`src/rtl/johnson_monitor.sv`:
```
// rtl/johnson_monitor.sv - Johnson (twisted-ring) pattern checker: decode, successor check, rotation/error/stall tracking
module johnson_monitor #(
    parameter int WIDTH   = 10,
    parameter int CYCLE_W = 8,
    parameter int ERR_W   = 4,
    parameter int TIMEOUT = 15
) (
    input  logic                          CLK,
    input  logic                          RST,
    input  logic                          EN,
    input  logic [WIDTH-1:0]              PATTERN_IN,
    input  logic                          CLR_ERR,
    output logic [$clog2(2*WIDTH)-1:0]    STEP_IDX,
    output logic                          VALID,
    output logic                          STEP,
    output logic                          WRAP,
    output logic [CYCLE_W-1:0]            CYCLE_CNT,
    output logic                          ERR,
    output logic [ERR_W-1:0]              ERR_CNT,
    output logic                          STALL
);

    localparam int SEQ_LEN = 2 * WIDTH;
    localparam int IDX_W   = $clog2(SEQ_LEN);
    localparam int STALL_W = $clog2(TIMEOUT + 1);

    typedef enum logic [1:0] {
        IDLE  = 2'd0,
        TRACK = 2'd1,
        FAULT = 2'd2
    } state_t;

    state_t               state_q, state_d;
    logic [WIDTH-1:0]     cap_q;
    logic                 cap_vld_q;
    logic [IDX_W-1:0]     idx_q, idx_d;
    logic                 valid_q, valid_d;
    logic                 step_q, step_d;
    logic                 wrap_q, wrap_d;
    logic [CYCLE_W-1:0]   cyc_q, cyc_d;
    logic                 err_q, err_d;
    logic [ERR_W-1:0]     ecnt_q, ecnt_d;
    logic [STALL_W-1:0]   scnt_q, scnt_d;
    logic                 stall_q, stall_d;
    logic                 log_err;
    logic                 dec_legal;
    logic [IDX_W-1:0]     dec_idx;
    logic [IDX_W-1:0]     succ_idx;

    // Code for step k: k ones filling from bit 0, then zeros filling from bit 0.
    function automatic logic [WIDTH-1:0] code_of(input int k);
        logic [WIDTH-1:0] c;
        for (int i = 0; i < WIDTH; i++) begin
            c[i] = (k <= WIDTH) ? (i < k) : (i >= k - WIDTH);
        end
        return c;
    endfunction

    always_comb begin
        dec_legal = 1'b0;
        dec_idx   = '0;
        for (int k = 0; k < SEQ_LEN; k++) begin
            if (cap_q == code_of(k)) begin
                dec_legal = 1'b1;
                dec_idx   = IDX_W'(k);
            end
        end
    end

    assign succ_idx = (idx_q == IDX_W'(SEQ_LEN - 1)) ? '0 : idx_q + 1'b1;

    // Evaluation follows the capture by one clock, so a pattern captured
    // just before EN drops still gets judged.
    always_comb begin
        state_d = state_q;
        idx_d   = idx_q;
        valid_d = valid_q;
        step_d  = 1'b0;
        wrap_d  = 1'b0;
        cyc_d   = cyc_q;
        scnt_d  = scnt_q;
        log_err = 1'b0;
        if (cap_vld_q) begin
            case (state_q)
                IDLE, FAULT: begin
                    scnt_d = '0;
                    if (dec_legal) begin
                        state_d = TRACK;
                        idx_d   = dec_idx;
                        valid_d = 1'b1;
                    end else if (state_q == IDLE) begin
                        state_d = FAULT;
                        log_err = 1'b1;
                    end
                end
                TRACK: begin
                    if (!dec_legal) begin
                        state_d = FAULT;
                        valid_d = 1'b0;
                        scnt_d  = '0;
                        log_err = 1'b1;
                    end else if (dec_idx == idx_q) begin
                        if (scnt_q != STALL_W'(TIMEOUT)) begin
                            scnt_d = scnt_q + 1'b1;
                        end
                    end else if (dec_idx == succ_idx) begin
                        step_d = 1'b1;
                        idx_d  = dec_idx;
                        scnt_d = '0;
                        if (dec_idx == '0) begin
                            wrap_d = 1'b1;
                            cyc_d  = cyc_q + 1'b1;
                        end
                    end else begin
                        idx_d   = dec_idx;
                        scnt_d  = '0;
                        log_err = 1'b1;
                    end
                end
                default: state_d = IDLE;
            endcase
        end
        stall_d = (state_d == TRACK) && (scnt_d == STALL_W'(TIMEOUT));
    end

    // A fresh error outranks a simultaneous clear and restarts the count at one.
    always_comb begin
        err_d  = err_q;
        ecnt_d = ecnt_q;
        if (log_err) begin
            err_d  = 1'b1;
            ecnt_d = CLR_ERR ? ERR_W'(1) : ((ecnt_q == '1) ? ecnt_q : ecnt_q + 1'b1);
        end else if (CLR_ERR) begin
            err_d  = 1'b0;
            ecnt_d = '0;
        end
    end

    always_ff @(posedge CLK) begin
        if (RST) begin
            state_q   <= IDLE;
            cap_q     <= '0;
            cap_vld_q <= 1'b0;
            idx_q     <= '0;
            valid_q   <= 1'b0;
            step_q    <= 1'b0;
            wrap_q    <= 1'b0;
            cyc_q     <= '0;
            err_q     <= 1'b0;
            ecnt_q    <= '0;
            scnt_q    <= '0;
            stall_q   <= 1'b0;
        end else begin
            if (EN) begin
                cap_q <= PATTERN_IN;
            end
            cap_vld_q <= EN;
            state_q   <= state_d;
            idx_q     <= idx_d;
            valid_q   <= valid_d;
            step_q    <= step_d;
            wrap_q    <= wrap_d;
            cyc_q     <= cyc_d;
            err_q     <= err_d;
            ecnt_q    <= ecnt_d;
            scnt_q    <= scnt_d;
            stall_q   <= stall_d;
        end
    end

    assign STEP_IDX  = idx_q;
    assign VALID     = valid_q;
    assign STEP      = step_q;
    assign WRAP      = wrap_q;
    assign CYCLE_CNT = cyc_q;
    assign ERR       = err_q;
    assign ERR_CNT   = ecnt_q;
    assign STALL     = stall_q;

endmodule

```
`config.mk`:
```
export PLATFORM = ihp-sg13g2
export DESIGN_NAME = johnson_monitor
export DESIGN_NICKNAME = d
export VERILOG_FILES = /design/src/rtl/johnson_monitor.sv
export SDC_FILE = /design/constraint.sdc
export NUM_CORES = 1
export LEC_CHECK = 0
export BUFFER_PORTS_ARGS = -buffer_cell sg13g2_buf_4
export CELL_PAD_IN_SITES_DETAIL_PLACEMENT = 0
export CELL_PAD_IN_SITES_GLOBAL_PLACEMENT = 1
export CORE_UTILIZATION = 25
export DETAILED_ROUTE_END_ITERATION = 12
export PLACE_DENSITY_LB_ADDON = 0.08
export SKIP_LAST_GASP = 1
export SLEW_MARGIN = 25
export SYNTH_ARGS = -nofsm -noshare
export SYNTH_HDL_FRONTEND = slang
export SYNTH_SLANG_ARGS = --single-unit
export TNS_END_PERCENT = 5
```
`constraint.sdc`:
```
create_clock -name CLK -period 4.71 [get_ports CLK]
set_clock_uncertainty 0.1 [all_clocks]
set_input_delay 0.471 -clock CLK [delete_from_list [all_inputs] [get_ports CLK]]
set_output_delay 0.471 -clock CLK [all_outputs]
set_load 0.02 [all_outputs]
```
* Word level (Yosys, flattened, before mapping)
Cells that the tools add are included.
Widths: inputs -> output; s select.
** Word-level totals
- Register bits :: 39
- Latch bits :: 0
- RAM bits :: 0
- Memory bits (read-only) :: 0
- Bits of input ports :: 14
- Output and inout port bits :: 22
- Word-level logic and storage cells :: 139
- Memories kept :: 0
** Operators by class
- Add/subtract/negate cells :: 4
- $mul :: 0
- Divide/modulo/power cells :: 0
- Order comparisons :: 0
- Eq/ne operators :: 33
- Shifts and indexed selects :: 0
- Multiplexer cells :: 72
- Bitwise operators :: 5
- Reductions and logical operators :: 13
** Operator list (number)
- $mux 5 :: 22
- $eq 10x10->1 const B :: 10
- $mux 1 :: 33
- $mux 4 :: 8
- $eq 10x1->1 const B :: 1
- $eq 10x2->1 const B :: 1
- $eq 10x3->1 const B :: 1
- $eq 10x4->1 const B :: 1
- $eq 10x5->1 const B :: 1
- $eq 10x6->1 const B :: 1
- $eq 10x7->1 const B :: 1
- $eq 10x8->1 const B :: 1
- $eq 10x9->1 const B :: 1
- $eq 5x5->1 :: 2
- $logic_not 10->1 :: 1
- $ne 2x2->1 const B :: 5
- $pmux 5 s2 :: 1
- $add 4x1->4 const B :: 2
- $add 8x1->8 const B :: 1
- $eq 4x4->1 const B :: 2
- $mux 2 :: 4
- $pmux 4 s2 :: 1
- $reduce_and 6->1 :: 1
- $reduce_or 6->1 :: 1
- other kinds (17) :: 24

* Depth between registers and ports, before layout
Gate-level depths: netlist of run 1.
- Depth after elaboration :: 28
- Gate-level depth with buffers :: 11
- Depth with buffers taken out :: 9

* Worst setup path before layout of run 1
Ideal clock, no wire load.
- Kind :: reg-to-reg
- Start point :: register cap_q[7]
- End point :: register cyc_q[2] (netlist: CYCLE_CNT[2])
- Setup time :: 123 ps
- Data arrival time :: 1545 ps
- Setup slack :: 2942 ps
- Stages on the path, launching flop included :: 12
- Path through :: dfrbpq_1 -> buf_16 -> nand2b_2 -> nor4_2 -> a22oi_1 -> xor2_1 -> nor4_2 -> o21ai_1 -> buf_4 -> or2_1 -> or3_1 -> a21oi_1
** Between the ends
- Longest elaborated chain between the ends :: 23
- Elaborated cells on any way between the ends :: 64
** RTL lines
- start, declared :: RTL line 34 : logic [WIDTH-1:0] cap_q;
- start signal, assigned :: RTL line 142 : cap_q <= '0;
- start signal, assigned :: RTL line 155 : cap_q <= PATTERN_IN;
- $eq 10x1->1 :: RTL line 63 : if (cap_q == code_of(k)) begin
- $mux 1 :: RTL line 63
- $mux 5 (18 in series) :: RTL line 63
- $eq 5x5->1 :: RTL line 102 : end else if (dec_idx == idx_q) begin
- $not 1->1 (no line)
- $reduce_and 6->1 (no line) *
- end signal, assigned :: RTL line 163 : cyc_q <= cyc_d;
- end, declared :: RTL line 40 : logic [CYCLE_W-1:0] cyc_q, cyc_d;
Mark *: on every way between the ends. The rest lies on a longest branch, timed or not.
A chain may end at the register's enable or synchronous reset.

* Worst setup path in the final report of run 1
- Start point :: register cap_q[5]
- End point :: register cyc_q[2] (netlist: CYCLE_CNT[2])
The elaborated chain is that of the path after synthesis.

==> impl_metrics.csv, run 1 <==
group,metric,value,unit
status,status,"finished clean",
final_layout,diodes,0,
route,vias,2458,
cts,cts-resized-gates,0,
final_layout,finalNetCount,424,
sta,fmax,443,MHz
cts,cts_buffers,9,
cts,path_clk_slew,0.05,ns
grt,grt_pass1_wl,17000,um
route,wl_metal3,4980,um
floorplan,core,0.0188,sq mm
sta,worst_pin_slew,0.452,ns
grt,grt_max_degree,9,
final_layout,syn_to_final_growth,16.2,%
route,routedLengthmetal2,5120,um
worst_hold_path,hold_path_class,"flip-flop to flip-flop",
power_and_ir_drop,cellPowerDensity,124,mW/mm^2
logic_synthesis,ys_ff_latch,39,
logic_synthesis,ys_types,34,
floorplan,die-area,0.0302,sq mm
floorplan,row_count,36,
route,firstDrtPassIters,4,
sta,finalCritPeriodShare,0.480,
final_layout,layout-drive-gt1-share,0.130,
place,dp.final_hpwl,7920,um
floorplan,tap_cells,0,
floorplan,die_h,174,um
floorplan,start_util,0.256,
route,vias_per_cell,6.01,
sta,hold_viol_final,0,
place,gp_congestion,0.478,
route,ant_nets,0,
final_layout,mostFrequentLayoutCells,"buf_4 (44), dfrbpq_1 (39), tiehi (39), a21oi_1 (33), nand2_1 (28)",
sta,tns,0,ns
cts,clock_path_buffers,2,
route,wl_metal4,59,um
place,port_buffers,35,
setup_path,crit_required,4.72,ns
setup_path,critPathKind,"flip-flop to flip-flop",
logic_synthesis,yosysWarnings,1,
logic_synthesis,synth-simple-area-share,0.326,
logic_synthesis,synth_top_area_share,0.396,
cts,numClockSinks,39,
route,drt-initial-drc-count,133,
cts,clock_latency,0.23,ns
sta,fin_crit,2.26,ns
cts,htree_levels,3,
logic_synthesis,synth_top_cells_by_area,"dfrbpq_1 (40%), a21oi_1 (6.2%), nand2_1 (4.2%)",
logic_synthesis,yosysTopAreaCell,"dfrbpq_1",
grt,gr-usage-all-layers,0.0486,
logic_synthesis,synth-compound-area-share,0.161,
sta,finalSetupViolCount,0,
sta,drv_fanout,0,
sta,rsz0062_at_grt,"no",
logic_synthesis,synth_ff_type,"dfrbpq_1",
cts,cts_tree,"done",
route,post_drt_wl_per_cell,24.9,um
flow_run,cap_viol_max_count,0,
logic_synthesis,synth_xor_area_frac,0.0392,
setup_path,cp_max_fo,8,
route,drc,0,
logic_synthesis,synthesis.area,0.00482,sq mm
power_and_ir_drop,leakage,836,nW
grt,gr-total-overflow,0,
sta,slew_headroom,0.820,
setup_path,worstSetupEndpointType,"flip-flop",
setup_path,startpoint_type,"flip-flop",
route,wirelength,10200,um
setup_path,critical_path_arrival,2.27,ns
logic_synthesis,ys_seq_area_frac,0.396,
cts,clock-root-buffer,"buf_4",
final_layout,fill_cells,1334,
floorplan,die_w,174,um
final_layout,final_common_cell,"buf_4",
logic_synthesis,synth_comb_area_leader,"simple AND/OR/NAND/NOR gates",
logic_synthesis,yosys-mux-area-fraction,0,
sta,drv_slew,0,
grt,grt_pass1_vias,2691,
cts,postCtsSetupBuffers,0,
logic_synthesis,syn_avg_cell_area,14.9,sq um
cts,hold_buffers,0,
grt,antenna_found_initial,0,
floorplan,io_pins,36,
logic_synthesis,synthesis.instances,324,
sta,whs,0.217,ns
power_and_ir_drop,ir_worst_vdd,1.76,mV
-- stage by stage --
step	area, sq um	utilization	power, mW	worst slack, ns	cells
2_1_floorplan	5090	-	0.525	2.94	362
3_3_place_gp	5460	0.290	0.545	2.51	399
3_5_place_dp	5460	0.290	0.544	2.45	399
4_1_cts	5600	0.298	0.705	2.42	409
5_1_grt	5600	0.298	0.730	2.21	409
6_report	5600	0.298	0.693	2.45	409
-- cell type report --
cell class / instances / area (sq um) / share of cell area
timing repair buffer: 55 / 653 / 0.117
tie: 39 / 283 / 0.0506
clock inverter: 1 / 5.44 / 0.000972
sequential: 39 / 1910 / 0.341
clock buffer: 9 / 131 / 0.0233
inverter: 14 / 76.2 / 0.0136
multi-input combinational: 252 / 2540 / 0.454
-- power breakdown --
group          switching [mW]  internal, mW
Sequential            0.00742         0.458
Clock                  0.0843        0.0709
Combinational          0.0426        0.0296
-- layer usage --
layer | up-vias | track usage | share of wire
Metal3 | 10 | 0.0842 | 0.49
Metal4 | 0 | 0 | 0.0058
Metal5 | - | 0 | 0
Metal1 | 1314 | - | -
Metal2 | 1134 | 0.113 | 0.50
-- worst paths after layout --
path,to,cells after the start,slack [ns],start
setup reg to reg,CYCLE_CNT[2]$_SDFFE_PP0P_,11,2.45,cap_q[5]$_SDFFE_PP0P_
hold reg to reg,ERR$_SDFFE_PP0P_,2,0.22,ERR$_SDFFE_PP0P_
setup / recovery,CYCLE_CNT[2]$_SDFFE_PP0P_,11,2.45,cap_q[5]$_SDFFE_PP0P_
hold / removal,ERR$_SDFFE_PP0P_,2,0.22,ERR$_SDFFE_PP0P_
-- sequential cells by signal, summed over array words and instances (netlist names) --
name	count
STEP_IDX	5
STALL	1
CYCLE_CNT	8
WRAP	1
ERR	1
state_q	2
VALID	1
cap_vld_q	1
scnt_q	4
cap_q	10
ERR_CNT	4
STEP	1
-- synth_stat cells (7+ instances only) --
| master | count |
|---|---|
| dfrbpq_1 | 39 |
| a21oi_1 | 33 |
| nand2_1 | 28 |
| nor2_1 | 24 |
| o21ai_1 | 20 |
| nand2b_1 | 17 |
| inv_1 | 14 |
| nand3_1 | 13 |
| nor3_1 | 13 |
| nor4_1 | 12 |
| xnor2_1 | 11 |
| a21o_1 | 8 |
| a221oi_1 | 8 |
| nand4_1 | 8 |
| or2_1 | 8 |
| and2_1 | 7 |
| and3_1 | 7 |
| buf_4 | 7 |
-- kinds of logic after synthesis --
kind of cell | Yosys count
flip-flops | 39
other | 1
buffers and inverters | 32
XOR/XNOR | 13
AO/OA/AOI/OAI | 76
AND/OR/NAND/NOR | 163
-- worst max-delay path: stages (launching register included) --
cell	delay [ns]
dfrbpq_1	0.21
buf_1	0.13
buf_1	0.15
and4_1	0.18
and3_1	0.13
a22oi_1	0.14
xor2_1	0.16
a221oi_1	0.19
o21ai_1	0.30
or2_1	0.21
or3_1	0.16
a21oi_1	0.07
(Power assumes the default switching activity.)
==> inputs of run 2 (changes only) <==
==> constraint.sdc (replaced) <==
create_clock -name CLK -period 2.3 [get_ports CLK]
set_clock_uncertainty 0.1 [all_clocks]
set_input_delay 0.23 -clock CLK [delete_from_list [all_inputs] [get_ports CLK]]
set_output_delay 0.23 -clock CLK [all_outputs]
set_load 0.02 [all_outputs]
==> impl_metrics.csv, run 2 (same netlist as run 1, synthesis figures left out) <==
group,metric,value,unit
grt,grt_pass1_vias,2626,
route,drt-initial-drc-count,131,
route,drc,0,
setup_path,critical_path_arrival,2.11,ns
setup_path,crit_required,2.30,ns
route,wl_metal3,4910,um
floorplan,start_util,0.256,
floorplan,tap_cells,0,
power_and_ir_drop,ir_worst_vdd,1.49,mV
final_layout,largest-register,"cap_q",
place,port_buffers,35,
sta,whs,0.0599,ns
route,routedLengthmetal2,5030,um
sta,finalCritPeriodShare,0.919,
cts,clock-root-buffer,"buf_4",
sta,drv_slew,0,
setup_path,cp_max_fo,8,
place,preCtsSetupSlack,0.183,ns
final_layout,layout-drive-gt1-share,0.133,
cts,cts_buffers,9,
final_layout,design_area,0.00564,sq mm
grt,grt_pass1_wl,16200,um
setup_path,reg2reg_from,"cap_q[5]$_SDFFE_PP0P_",
floorplan,core,0.0188,sq mm
setup_path,worstSetupEndpointType,"flip-flop",
setup_path,critical_path.top_delay_family,"simple AND/OR/NAND/NOR gates",
route,ant_nets,0,
final_layout,final_common_cell,"buf_4",
route,highest_layer,"Metal4",
floorplan,row_count,36,
grt,gr-usage-all-layers,0.0468,
sta,finalSetupViolCount,0,
final_layout,diodes,0,
worst_hold_path,hold_path_class,"input pin to flip-flop",
sta,drv_fanout,0,
setup_path,critPathKind,"flip-flop to flip-flop",
power_and_ir_drop,leakage,832,nW
route,firstDrtPassIters,4,
route,wirelength,10000,um
sta,fmax,473,MHz
route,vias,2436,
setup_path,crit_chain,"buf_2 -> and4_1 -> and3_1 -> a22oi_1 -> xor2_1 -> nor4_2 -> o21ai_1 -> buf_1 -> or2_1 -> or3_1 -> a21oi_1",
floorplan,die_w,174,um
cts,clock_path_buffers,2,
place,gp_congestion,0.479,
route,vias_per_cell,5.88,
setup_path,startpoint_type,"flip-flop",
place,postPlaceCellArea,0.00549,sq mm
floorplan,die-area,0.0302,sq mm
sta,setup_ws,0.186,ns
floorplan,io_pins,36,
final_layout,syn_to_final_growth,17.0,%
worst_hold_path,min_from,"RST",
power_and_ir_drop,cellPowerDensity,251,mW/mm^2
route,wl_metal4,104,um
cts,cts_tree,"done",
grt,gr-total-overflow,0,
grt,antenna_found_initial,0,
sta,hold_viol_final,0,
final_layout,finalNetCount,429,
status,status,"finished clean",
cts,htree_levels,3,
setup_path,crit_slowest_cell,"dfrbpq_1",
cts,numClockSinks,39,
sta,slew_headroom,0.892,
setup_path,cp_num_buf_inv,2,
sta,rsz0062_at_grt,"yes",
flow_run,cap_viol_max_count,0,
final_layout,largest_reg_flops,10,
grt,grt_max_degree,9,
cts,clock_latency,0.23,ns
final_layout,mostFrequentLayoutCells,"buf_4 (44), tiehi (39), dfrbpq_1 (38), a21oi_1 (33), nand2_1 (28)",
floorplan,die_h,174,um
cts,path_clk_slew,0.05,ns
place,dp.final_hpwl,7910,um
cts,hold_buffers,0,
sta,fin_crit,2.11,ns
setup_path,crit_path_start,"cap_q[5]$_SDFFE_PP0P_",
setup_path,critPathMaxStageDelay,0.25,ns
route,post_drt_wl_per_cell,24.3,um
sta,worst_pin_slew,0.271,ns
[run 2: changes by cell type in the layout (fill, tap and decap cells not counted), sizes merged]
cell	before	now
buf	64	69
[run 2: report_power, final]
group / internal [mW] / switching (mW) / total, mW
combinational: 0.0617 / 0.0849 / 0.147
sequential: 0.938 / 0.0172 / 0.955
clock: 0.145 / 0.165 / 0.311
[run 2: layout make-up]
| cell class | count | area [sq um] |
|---|---|---|
| fillers | 1321 | 13200 |
| repair buffers | 60 | 691 |
| clock buffers | 9 | 131 |
| multi-input cells | 252 | 2540 |
| clock inverters | 1 | 5.44 |
| tie cells | 39 | 283 |
| flip-flops and latches | 39 | 1910 |
| inverters | 14 | 76.2 |
[run 2: routing by layer]
metal / GRT usage / up-vias
Metal3: 0.0836 / 19
Metal5: 0 / -
Metal4: 0 / 0
Metal2: 0.106 / 1091
Metal1: - / 1326
[run 2: worst paths after layout]
kind	slack [ns]	to	cells after the start
worst max register to register	0.19	CYCLE_CNT[2]$_SDFFE_PP0P_	11
worst min-delay path	0.06	CYCLE_CNT[4]$_SDFFE_PP0P_	2
worst max-delay path	0.19	CYCLE_CNT[2]$_SDFFE_PP0P_	11
worst min register to register	0.21	ERR$_SDFFE_PP0P_	2
[run 2: stage by stage]
stage / TNS (ns) / util / total power [mW] / instances
6_report: 0 / 0.300 / 1.41 / 414
3_5_place_dp: 0 / 0.292 / 1.11 / 402
3_3_place_gp: 0 / 0.292 / 1.12 / 402
5_1_grt: -0.00327 / 0.300 / 1.48 / 414
4_1_cts: 0 / 0.299 / 1.43 / 412
2_1_floorplan: 0 / - / 1.08 / 362
[run 2: worst register-to-register path, stage by stage, from the launching register on]
cell	delay, ns
dfrbpq_1	0.25
buf_2	0.16
and4_1	0.17
and3_1	0.13
a22oi_1	0.14
xor2_1	0.16
nor4_2	0.19
o21ai_1	0.11
buf_1	0.15
or2_1	0.19
or3_1	0.16
a21oi_1	0.07
[run 2: repair_timing]
| item | CTS | global route |
|---|---|---|
| setup endpoints to repair | 0 | 5 |
| setup buffers | 0 | 2 |
| resized for setup | 0 | 1 |
